`src/rtl/booth4_seq_accum.sv`:
```
// Sequential radix-4 Booth multiplier core: issues one digit triplet per cycle to an
// external Booth4 partial-product generator and accumulates its PP/E/S into a signed product.
module booth4_seq_accum #(
    parameter int unsigned WIDTH = 64
) (
    input  logic                 clk,
    input  logic                 rst_n,
    input  logic                 IN_VALID,
    output logic                 IN_READY,
    input  logic [WIDTH-1:0]     IN_A,
    input  logic [WIDTH-1:0]     IN_B,
    output logic [WIDTH-1:0]     BOOTH_A,
    output logic [2:0]           BOOTH_B_PP,
    input  logic [WIDTH:0]       PP,
    input  logic                 E,
    input  logic                 S,
    output logic                 OUT_VALID,
    input  logic                 OUT_READY,
    output logic [2*WIDTH-1:0]   OUT_P,
    output logic                 BUSY
);

    localparam int unsigned DIGITS = WIDTH / 2;
    localparam int unsigned CW     = (DIGITS > 1) ? $clog2(DIGITS) : 1;

    typedef enum logic [1:0] {
        IDLE = 2'd0,
        RUN  = 2'd1,
        DONE = 2'd2
    } state_t;

    state_t               r_state;
    state_t               w_next;
    logic [CW-1:0]        r_cnt;
    logic [WIDTH-1:0]     r_a;
    logic [WIDTH:0]       r_b;
    logic [2*WIDTH-1:0]   r_acc;
    logic [2*WIDTH-1:0]   w_term;
    logic [2*WIDTH-1:0]   w_addend;
    logic                 w_last;
    logic                 w_accept;

    assign w_last   = (r_cnt == CW'(DIGITS - 1));
    assign w_accept = IN_VALID && (r_state == IDLE);

    // ~E is the partial-product sign; PP[WIDTH] is taken as delivered
    assign w_term   = {{(WIDTH-1){~E}}, PP};
    assign w_addend = (w_term + (2*WIDTH)'(S)) << {r_cnt, 1'b0};

    always_ff @(posedge clk or negedge rst_n) begin
        if (!rst_n) begin
            r_state <= IDLE;
        end else begin
            r_state <= w_next;
        end
    end

    always_comb begin
        w_next = r_state;
        case (r_state)
            IDLE:    if (w_accept)  w_next = RUN;
            RUN:     if (w_last)    w_next = DONE;
            DONE:    if (OUT_READY) w_next = IDLE;
            default: w_next = IDLE;
        endcase
    end

    // r_b holds {B, 1'b0} and shifts right two bits per digit, so bits [2:0] are the live triplet
    always_ff @(posedge clk or negedge rst_n) begin
        if (!rst_n) begin
            r_cnt <= '0;
            r_a   <= '0;
            r_b   <= '0;
            r_acc <= '0;
        end else if (w_accept) begin
            r_cnt <= '0;
            r_a   <= IN_A;
            r_b   <= {IN_B, 1'b0};
            r_acc <= '0;
        end else if (r_state == RUN) begin
            r_cnt <= r_cnt + 1'b1;
            r_b   <= r_b >> 2;
            r_acc <= r_acc + w_addend;
        end
    end

    assign IN_READY   = (r_state == IDLE);
    assign BUSY       = (r_state == RUN);
    assign OUT_VALID  = (r_state == DONE);
    assign OUT_P      = r_acc;
    assign BOOTH_A    = r_a;
    assign BOOTH_B_PP = (r_state == RUN) ? r_b[2:0] : 3'b000;

endmodule

```
`config.mk`:
```
export PLATFORM = ihp-sg13g2
export DESIGN_NAME = booth4_seq_accum
export DESIGN_NICKNAME = d
export VERILOG_FILES = /design/src/rtl/booth4_seq_accum.sv
export SDC_FILE = /design/constraint.sdc
export NUM_CORES = 1
export LEC_CHECK = 0
export BUFFER_PORTS_ARGS = -buffer_cell sg13g2_buf_2
export CAP_MARGIN = 20
export CELL_PAD_IN_SITES_DETAIL_PLACEMENT = 1
export CELL_PAD_IN_SITES_GLOBAL_PLACEMENT = 2
export CORE_ASPECT_RATIO = 0.7
export CORE_UTILIZATION = 41
export CTS_CLUSTER_DIAMETER = 60
export DETAILED_ROUTE_END_ITERATION = 10
export PLACE_DENSITY = 0.9
export SLEW_MARGIN = 20
export SYNTH_ARGS = -nofsm -noshare
export SYNTH_HDL_FRONTEND = slang
export SYNTH_SLANG_ARGS = --single-unit
```
`constraint.sdc`:
```
create_clock -name clk -period 11.2 [get_ports clk]
set_input_delay 1.12 -clock clk [delete_from_list [all_inputs] [get_ports clk]]
set_output_delay 1.12 -clock clk [all_outputs]
set_load 0.02 [all_outputs]
```
==> results of run 1 <==
## worst reg2reg max path, delay by kind of cell (launching register included)
family,cells,stage delay [ns]
xor+xnor,1,0.12
mux,1,0.18
flops,1,0.22
simple gates,9,1.68
compound gates,13,2.74
buf+inv,6,1.11
## registers in the layout (all words and copies together), names as in the netlist
signal   count
BOOTH_A     64
OUT_P      128
r_b         65
r_cnt        5
r_state      2
## routing by layer
layer,up-vias,part of all wire
Metal5,-,0.019
Metal4,167,0.054
Metal3,1708,0.47
Metal2,19070,0.46
Metal1,18610,-
## metrics by stage
step / setup WS (ns) / instance area (sq um) / std cells
6_report: 4.144 / 64430 / 5353
5_1_grt: 3.836 / 64430 / 5353
4_1_cts: 4.349 / 64430 / 5353
3_5_place_dp: 4.050 / 61950 / 5289
3_3_place_gp: 4.189 / 61950 / 5289
2_1_floorplan: 5.913 / 62500 / 5191
## cell type report
class,count,share of cell area
multi-input combinational,3878,0.6283
timing repair buffer,872,0.1094
inverter,275,0.02323
clock inverter,10,0.001042
sequential,264,0.2007
clock buffer,54,0.03734
## synth_stat cells (all sizes together), types with 129 or more instances
cell type / n / share of area
a21oi: 381 / 0.056
buf: 774 / 0.12
nand3: 198 / 0.029
nor4: 146 / 0.031
dfrbpq: 264 / 0.21
inv: 275 / 0.024
nand2: 462 / 0.054
o21ai: 529 / 0.077
nand4: 129 / 0.022
a221oi: 150 / 0.035
nor3: 182 / 0.027
mux2: 149 / 0.043
xnor2: 142 / 0.033
a22oi: 194 / 0.034
nor2: 407 / 0.048
## cell families after synthesis
| kind of cell | Yosys count | share of synthesized area |
|---|---|---|
| compound gates | 1372 | 0.2249 |
| flops | 264 | 0.2069 |
| simple gates | 2129 | 0.3166 |
| xor+xnor | 202 | 0.04692 |
| buf+inv | 1049 | 0.1455 |
| mux | 175 | 0.05911 |
## how the worst min path moves through the flow
stage | end | slack [ns] | depth (start not counted)
floorplan | r_b[63] | 0.27 | 2
global placement | r_cnt[3] | 0.28 | 1
detailed placement | r_cnt[3] | 0.28 | 1
CTS | r_cnt[3] | 0.29 | 1
global route | r_cnt[3] | 0.30 | 1
finish | r_b[63] | 0.29 | 2
==> flow_metrics.env, run 1 <==
export IMPL_crit_start="PP[10]"
export IMPL_grt_max_degree=9
export IMPL_drive_gt1_frac=0.09565
export IMPL_end_kind="flop"
export IMPL_cp_slowest_cell="nor4_1"
export IMPL_final_cell_mix="o21ai_1 (529), buf_1 (476), nand2_1 (456)"
export IMPL_track_usage=0.1442
export IMPL_fp_dieH_microns=361.7
export IMPL_grt_overflow_total=0
export IMPL_cts_tree="built"
export IMPL_worstSetupPathType="input pin to flop"
export IMPL_worst_pin_slew_ns=1.043
export IMPL_skew_ns=0.01024
export IMPL_hpwl_mm=177.5
export IMPL_cp_common_cell="o21ai_1"
export IMPL_synth_cells=5191
export IMPL_reg2reg_from="r_cnt[0]"
export IMPL_cts_buffers=47
export IMPL_wl_metal2_mm=96.49
export IMPL_grt_pass1_vias=39530
export IMPL_die_area_sq_um=181400
export IMPL_r2r_cells=30
export IMPL_period_minus_slack_ns=7.056
export IMPL_grt_use_metal4=0.006875
export IMPL_mostFrequentLayoutCell="o21ai_1"
export IMPL_dr_total_vias=39550
export IMPL_ctsResizeCount=0
export IMPL_synth_fp_nets=5390
export IMPL_status="complete, no violations"
export IMPL_layout_nets=5537
export IMPL_cp_arrival_ns=7.21
export IMPL_ys_seq_area_frac=0.2069
export IMPL_multi_input_area_sq_um=40480
export IMPL_rsz0062_at_grt="no"
export IMPL_ant_nets=0
export IMPL_min_from="r_b[63]"
export IMPL_max_stage_delay_ns=0.58
export IMPL_max_slew_margin=0.5841
export IMPL_fin_crit_sh=0.6300
export IMPL_fin_tns_setup_ns=0
export IMPL_hold_violations=0
export IMPL_hold_path_class="flop to flop"
export IMPL_place_gp_congestion=0.6224
export IMPL_avgSynthCellArea_sq_um=12.04
export IMPL_start_kind="input pin"
export IMPL_synthesis_area_sq_um=62500
export IMPL_register_area_sq_um=12930
export IMPL_cts_root_buffer="buf_16"
export IMPL_slew_viol_final=0
export IMPL_timing_hold_ws_ns=0.2894
export IMPL_clockBufferDepth=3
export IMPL_synthToLayoutAreaGrowth_pct=3.077
export IMPL_finalWirelength_mm=210.6
export IMPL_vias_per_cell=7.388
export IMPL_die_w_microns=501.7
export IMPL_yosysWarnings=1
export IMPL_routed_wl_metal4_mm=11.45
export IMPL_ys_flop_type="dfrbpq_1"
export IMPL_drv_cap=0
export IMPL_grt_busiest_layer="Metal2"
export IMPL_worstPathMaxFanout=8
export IMPL_wire_per_inst_microns=39.34
export IMPL_finalSetupViolCount=0
export IMPL_worst_path_buf_inv=2
export IMPL_clk_pin_slew_ns=0.03
export IMPL_grtUsagemetal3=0.2469
export IMPL_drv_fanout=0
export IMPL_core_area_sq_um=151500
export IMPL_regToRegEndpoint="OUT_P[125]"
export IMPL_critical_path_depth=26
export IMPL_n_fill_cell=11540
export IMPL_fmax_ghz=0.1417
export IMPL_nWellTaps=0
export IMPL_htree_levels=3
export IMPL_cts_hold_buffers=0
export IMPL_cp_required_ns=11.36
export IMPL_io_pins=397
export IMPL_cp_top_family="simple AND/OR/NAND/NOR gates"
export IMPL_wl_metal3_mm=98.59
export IMPL_clk_latency_ns=0.28
export IMPL_use_metal2=0.3195
export IMPL_antenna_found_initial=0
export IMPL_num_rows=86
export IMPL_cts_sinks=264
export IMPL_n_antenna_cell=0
export IMPL_drtIter0Drc=3231
export IMPL_io_buffers=396
export IMPL_drc=0
export IMPL_grt_pass1_wl_mm=306.7
export IMPL_cts_setup_buffers=0
export IMPL_cp_endpoint="OUT_P[125]"
export IMPL_finalCoreUtilization=0.4252
export IMPL_first_pass_iters=8
export IMPL_synth_seq_cells=264
export IMPL_synthDistinctLibCells=38
export IMPL_start_util=0.4125
export IMPL_reg2reg_slack_ns=5.05
Power of run 1 is left out: the tool's default activity adds up to more than one toggle a clock period on the data nets, which glitch-free logic cannot reach.
==> inputs of run 2 (changes only) <==
--- a/config.mk
+++ b/config.mk
@@ -5,15 +5,16 @@
 export SDC_FILE = /design/constraint.sdc
 export NUM_CORES = 1
 export LEC_CHECK = 0
+export ABC_AREA = 1
 export BUFFER_PORTS_ARGS = -buffer_cell sg13g2_buf_2
 export CAP_MARGIN = 20
 export CELL_PAD_IN_SITES_DETAIL_PLACEMENT = 1
 export CELL_PAD_IN_SITES_GLOBAL_PLACEMENT = 2
 export CORE_ASPECT_RATIO = 0.7
-export CORE_UTILIZATION = 41
+export CORE_UTILIZATION = 33
 export CTS_CLUSTER_DIAMETER = 60
 export DETAILED_ROUTE_END_ITERATION = 10
-export PLACE_DENSITY = 0.9
+export PLACE_DENSITY = 0.81
 export SLEW_MARGIN = 20
 export SYNTH_ARGS = -nofsm -noshare
 export SYNTH_HDL_FRONTEND = slang
==> constraint.sdc (replaced) <==
create_clock -name clk -period 6.2 [get_ports clk]
set_input_delay 0.62 -clock clk [delete_from_list [all_inputs] [get_ports clk]]
set_output_delay 0.62 -clock clk [all_outputs]
set_load 0.02 [all_outputs]
==> run 2 against run 1 <==
Net effect: worst hold slack better by 0.0049 ns; wire length fell by 34%; core utilization fell by 4.7 points.
==> flow_metrics.env, run 2 <==
export IMPL_finalSetupViolCount=0
export IMPL_hold_end="r_b[64]"
export IMPL_highest_layer="Metal5"
export IMPL_clockBufferDepth=3
export IMPL_register_area_sq_um=12930
export IMPL_drc=0
export IMPL_avgSynthCellArea_sq_um=12.18
export IMPL_vias_per_cell=5.972
export IMPL_synth_cells=3750
export IMPL_reg2reg_from="r_cnt[0]"
export IMPL_finalCoreUtilization=0.3779
export IMPL_hold_path_class="flop to flop"
export IMPL_drv_fanout=0
export IMPL_fin_crit_sh=0.9331
export IMPL_timing_hold_ws_ns=0.2944
export IMPL_grt_overflow_total=0
export IMPL_first_pass_iters=5
export IMPL_final_cell_mix="inv_1 (529), nand2_1 (492), o21ai_1 (421)"
export IMPL_track_usage=0.1046
export IMPL_io_buffers=396
export IMPL_reg2reg_slack_ns=0.78
export IMPL_hold_path_depth=2
export IMPL_mostFrequentLayoutCell="inv_1"
export IMPL_status="complete, no violations"
export IMPL_nWellTaps=0
export IMPL_synth_fp_nets=3949
export IMPL_synthesis_area_sq_um=45690
export IMPL_worstSetupPathType="input pin to flop"
export IMPL_cp_common_cell="nand2_2"
export IMPL_synth_top_area_frac=0.2831
export IMPL_grt_max_degree=9
export IMPL_finalWirelength_mm=139.6
export IMPL_cts_buffers=51
export IMPL_fin_tns_setup_ns=0
export IMPL_grt_pass1_vias=28270
export IMPL_slew_viol_final=0
export IMPL_synthDistinctLibCells=37
export IMPL_n_fill_cell=10440
export IMPL_period_minus_slack_ns=5.785
export IMPL_yosys_top_cells_area="dfrbpq_1 (28%), o21ai_1 (8.4%), nand2_1 (8.1%), inv_1 (6.3%), a21oi_1 (6.3%)"
export IMPL_synth_common_cells="inv_1 (528), nand2_1 (508), o21ai_1 (421), nor2_1 (335), a21oi_1 (316)"
export IMPL_cp_slowest_cell="nand3_1"
export IMPL_clk_pin_slew_ns=0.02
export IMPL_cts_sinks=264
export IMPL_wl_metal3_mm=74.01
export IMPL_die_w_microns=479.8
export IMPL_n_antenna_cell=0
export IMPL_ant_nets=0
export IMPL_fmax_ghz=0.1729
export IMPL_synthToLayoutAreaGrowth_pct=12.56
export IMPL_htree_levels=3
export IMPL_cts_tree="built"
export IMPL_antenna_found_initial=0
export IMPL_skew_ns=0.01678
export IMPL_start_util=0.3357
export IMPL_hold_violations=0
export IMPL_wl_metal2_mm=63.49
export IMPL_layout_nets=4584
export IMPL_yosysWarnings=1
export IMPL_ys_flop_type="dfrbpq_1"
export IMPL_max_stage_delay_ns=0.29
export IMPL_worstPathMaxFanout=5
export IMPL_largest_reg_flops=128
export IMPL_worst_pin_slew_ns=0.4796
export IMPL_drtIter0Drc=1121
export IMPL_clk_latency_ns=0.30
export IMPL_hpwl_mm=119.2
export IMPL_r2r_cells=72
export IMPL_start_kind="input pin"
export IMPL_end_kind="flop"
export IMPL_min_from="r_b[64]"
export IMPL_cp_required_ns=6.37
export IMPL_fp_dieH_microns=346.3
export IMPL_core_area_sq_um=136100
export IMPL_drive_gt1_frac=0.2134
export IMPL_regToRegEndpoint="OUT_P[118]"
export IMPL_place_gp_congestion=0.5151
export IMPL_drv_cap=0
export IMPL_routed_wl_metal4_mm=1.900
export IMPL_cts_root_buffer="buf_16"
export IMPL_dr_total_vias=26330
export IMPL_yosysTopAreaCell="dfrbpq_1"
export IMPL_io_pins=397
export IMPL_synth_seq_cells=264
export IMPL_multi_input_area_sq_um=25960
export IMPL_wire_per_inst_microns=31.65
export IMPL_num_rows=81
export IMPL_yosysMostFrequentCell="inv_1"
export IMPL_ys_seq_area_frac=0.2831
export IMPL_max_slew_margin=0.8087
export IMPL_grt_pass1_wl_mm=202.4
export IMPL_die_area_sq_um=166100
export IMPL_cp_arrival_ns=5.96
## run 2: cell type report
type	instances	share of cell area
clock buffers	65	0.05606
clock inverters	12	0.002046
inverters	581	0.06396
multi-input cells	2733	0.5047
flip-flops and latches	264	0.2515
repair buffers	754	0.1218
## run 2: metal layers
metal | global-route usage | vias up
Metal2 | 0.2115 | 12410
Metal4 | 0.0003469 | 6
Metal1 | - | 13620
Metal3 | 0.2052 | 288
Metal5 | 0 | -
## run 2: critical path, delay by kind of cell
| kind | cells | cell delay, ns |
|---|---|---|
| multiplexers | 1 | 0.17 |
| AND/OR/NAND/NOR | 57 | 4.47 |
| buffers and inverters | 6 | 0.37 |
| AO/OA/AOI/OAI | 2 | 0.16 |
| XOR/XNOR | 1 | 0.15 |
## run 2: worst max-delay path by stage
stage | endpoint | startpoint
floorplan | OUT_P[126] | S
global placement | OUT_P[118] | PP[0]
detailed placement | OUT_P[125] | PP[0]
CTS | OUT_P[118] | PP[0]
global route | OUT_P[126] | PP[0]
finish | OUT_P[126] | S
## run 2: through the flow
stage	worst slack [ns]	instance area, sq um	cells
6_report	0.4151	51430	4409
3_5_place_dp	-0.03105	47520	4240
4_1_cts	0.3164	50510	4317
2_1_floorplan	1.219	45690	3750
3_3_place_gp	0.05432	47520	4240
5_1_grt	-0.07850	51430	4409
## run 2: repair_timing
action                                  in CTS  in global routing
endpoints found under the hold margin        0                  0
gates resized for setup                      0                 42
endpoints found under the setup margin       0                 18
setup buffers                                0                 93
hold buffers                                 0                  0
## run 2: logic make-up (layout without fill, tap and decap cells)
family          Yosys count  count (layout)  synth area share
simple gates           1695            1695            0.3233
compound gates          896             896            0.1896
buf+inv                 753            1412            0.1528
flops                   264             264            0.2831
mux                      75              75           0.02990
xor+xnor                 67              67           0.02129
Power of run 2 is left out for the same reason.
==> inputs of run 3 (changes only) <==
--- a/config.mk
+++ b/config.mk
@@ -14,6 +14,7 @@
 export CORE_UTILIZATION = 33
 export CTS_CLUSTER_DIAMETER = 60
 export DETAILED_ROUTE_END_ITERATION = 10
+export MAX_ROUTING_LAYER = Metal4
 export PLACE_DENSITY = 0.81
 export SLEW_MARGIN = 20
 export SYNTH_ARGS = -nofsm -noshare
==> run 3 against run 2 <==
Net effect: critical path depth stayed put; non-clock buffer count stayed put; largest cell class unchanged; critical endpoint unchanged; wire length hardly changed.
==> flow_metrics.env, run 3 (synthesis gave the netlist of run 2 again) <==
export IMPL_status="complete, no violations"
export IMPL_skew_ns=0.01738
export IMPL_start_util=0.3357
export IMPL_cp_required_ns=6.37
export IMPL_max_slew_margin=0.8114
export IMPL_critical_path_depth=67
export IMPL_grt_overflow_total=0
export IMPL_io_pins=397
export IMPL_fp_dieH_microns=346.3
export IMPL_worst_path_buf_inv=6
export IMPL_finalSetupViolCount=0
export IMPL_first_pass_iters=4
export IMPL_cts_hold_buffers=0
export IMPL_largest_reg_flops=128
export IMPL_hold_path_class="flop to flop"
export IMPL_place_gp_congestion=0.6400
export IMPL_final_cell_mix="inv_1 (529), nand2_1 (490), o21ai_1 (421)"
export IMPL_fin_tns_setup_ns=0
export IMPL_worst_pin_slew_ns=0.4730
export IMPL_nWellTaps=0
export IMPL_wire_per_inst_microns=31.63
export IMPL_drv_cap=0
export IMPL_drc=0
export IMPL_hold_path_depth=2
export IMPL_max_stage_delay_ns=0.28
export IMPL_num_rows=81
export IMPL_period_minus_slack_ns=5.788
export IMPL_dr_total_vias=26300
export IMPL_fmax_ghz=0.1728
export IMPL_antenna_found_initial=0
export IMPL_end_kind="flop"
export IMPL_grt_pass1_wl_mm=202.8
export IMPL_htree_levels=3
export IMPL_n_fill_cell=10450
export IMPL_register_area_sq_um=12930
export IMPL_drive_gt1_frac=0.2139
export IMPL_core_area_sq_um=136100
export IMPL_die_area_sq_um=166100
export IMPL_wl_metal2_mm=63.64
export IMPL_drtIter0Drc=1089
export IMPL_io_buffers=396
export IMPL_clk_pin_slew_ns=0.02
export IMPL_timing_hold_ws_ns=0.2948
export IMPL_vias_per_cell=5.964
export IMPL_mostFrequentLayoutCell="inv_1"
export IMPL_slew_viol_final=0
export IMPL_synthToLayoutAreaGrowth_pct=12.58
export IMPL_cp_slowest_cell="nand3_1"
export IMPL_start_kind="input pin"
export IMPL_hold_violations=0
export IMPL_wl_metal3_mm=74.02
export IMPL_die_w_microns=479.8
export IMPL_clockBufferDepth=3
export IMPL_cp_common_cell="nand2_2"
export IMPL_drv_fanout=0
export IMPL_clk_latency_ns=0.30
export IMPL_r2r_cells=72
export IMPL_multi_input_area_sq_um=25960
export IMPL_routed_wl_metal4_mm=1.772
export IMPL_finalWirelength_mm=139.4
export IMPL_cts_root_buffer="buf_16"
export IMPL_finalCoreUtilization=0.3780
export IMPL_worstPathMaxFanout=5
export IMPL_grt_max_degree=9
export IMPL_hpwl_mm=119.2
export IMPL_grt_pass1_vias=28440
export IMPL_cp_arrival_ns=5.96
export IMPL_cts_buffers=51
export IMPL_cts_tree="built"
export IMPL_cts_sinks=264
export IMPL_track_usage=0.1439
export IMPL_layout_nets=4584
export IMPL_ant_nets=0
export IMPL_worstSetupPathType="input pin to flop"
export IMPL_n_antenna_cell=0
export IMPL_fin_crit_sh=0.9335
export IMPL_cp_top_family="simple AND/OR/NAND/NOR gates"
==> run 3: cell count changes in the layout (fill, tap and decap cells not counted) <==
cell and change:
a21oi_1 -1, nand2_1 -2, nor2_2 -1, nand2_2 +2, nor2_1 +1, a21oi_2 +1
==> run 3: final cells by class <==
| type | count | share of cell area |
|---|---|---|
| inverter | 581 | 0.06395 |
| clock inverter | 12 | 0.002046 |
| sequential | 264 | 0.2514 |
| clock buffer | 65 | 0.05605 |
| timing repair buffer | 754 | 0.1218 |
| multi-input combinational | 2733 | 0.5048 |
==> run 3: final timing paths <==
path	from	slack, ns	end
min reg2reg	r_b[64]	0.29	r_b[64]
min	r_b[64]	0.29	r_b[64]
max reg2reg	r_cnt[0]	0.75	OUT_P[118]
max	S	0.41	OUT_P[126]
min in group asynchronous	rst_n	0.55	OUT_P[98]
max in group asynchronous	rst_n	3.93	OUT_P[19]
==> run 3: metal layers <==
layer / up-vias / part of all wire / track usage
Metal5: - / 0 / -
Metal4: 0 / 0.013 / 0.0002973
Metal3: 269 / 0.53 / 0.2050
Metal2: 12410 / 0.46 / 0.2119
Metal1: 13620 / - / -
==> run 3: stage by stage <==
step	area (sq um)	setup WS (ns)	cells
after floorplan	45690	1.219	3750
after global placement	47520	0.05432	4240
after detailed placement	47520	-0.03105	4240
after CTS	50510	0.3164	4317
after global routing	51440	-0.07943	4409
final	51440	0.4125	4409
==> run 3: timing repair <==
| action | 4_1_cts | 5_1_grt |
|---|---|---|
| setup buffers | 0 | 93 |
| endpoints found under the setup margin | 0 | 18 |
| gates resized for setup | 0 | 44 |
==> run 3: worst register-to-register path, delay by kind of cell (launching register included) <==
kind	cells	stage delay (ns)
and+or+nand+nor	69	4.75
buffers and inverters	1	0.05
DFF	1	0.31
AOI/OAI and AO/OA	2	0.21
Power of run 3 is left out for the same reason.
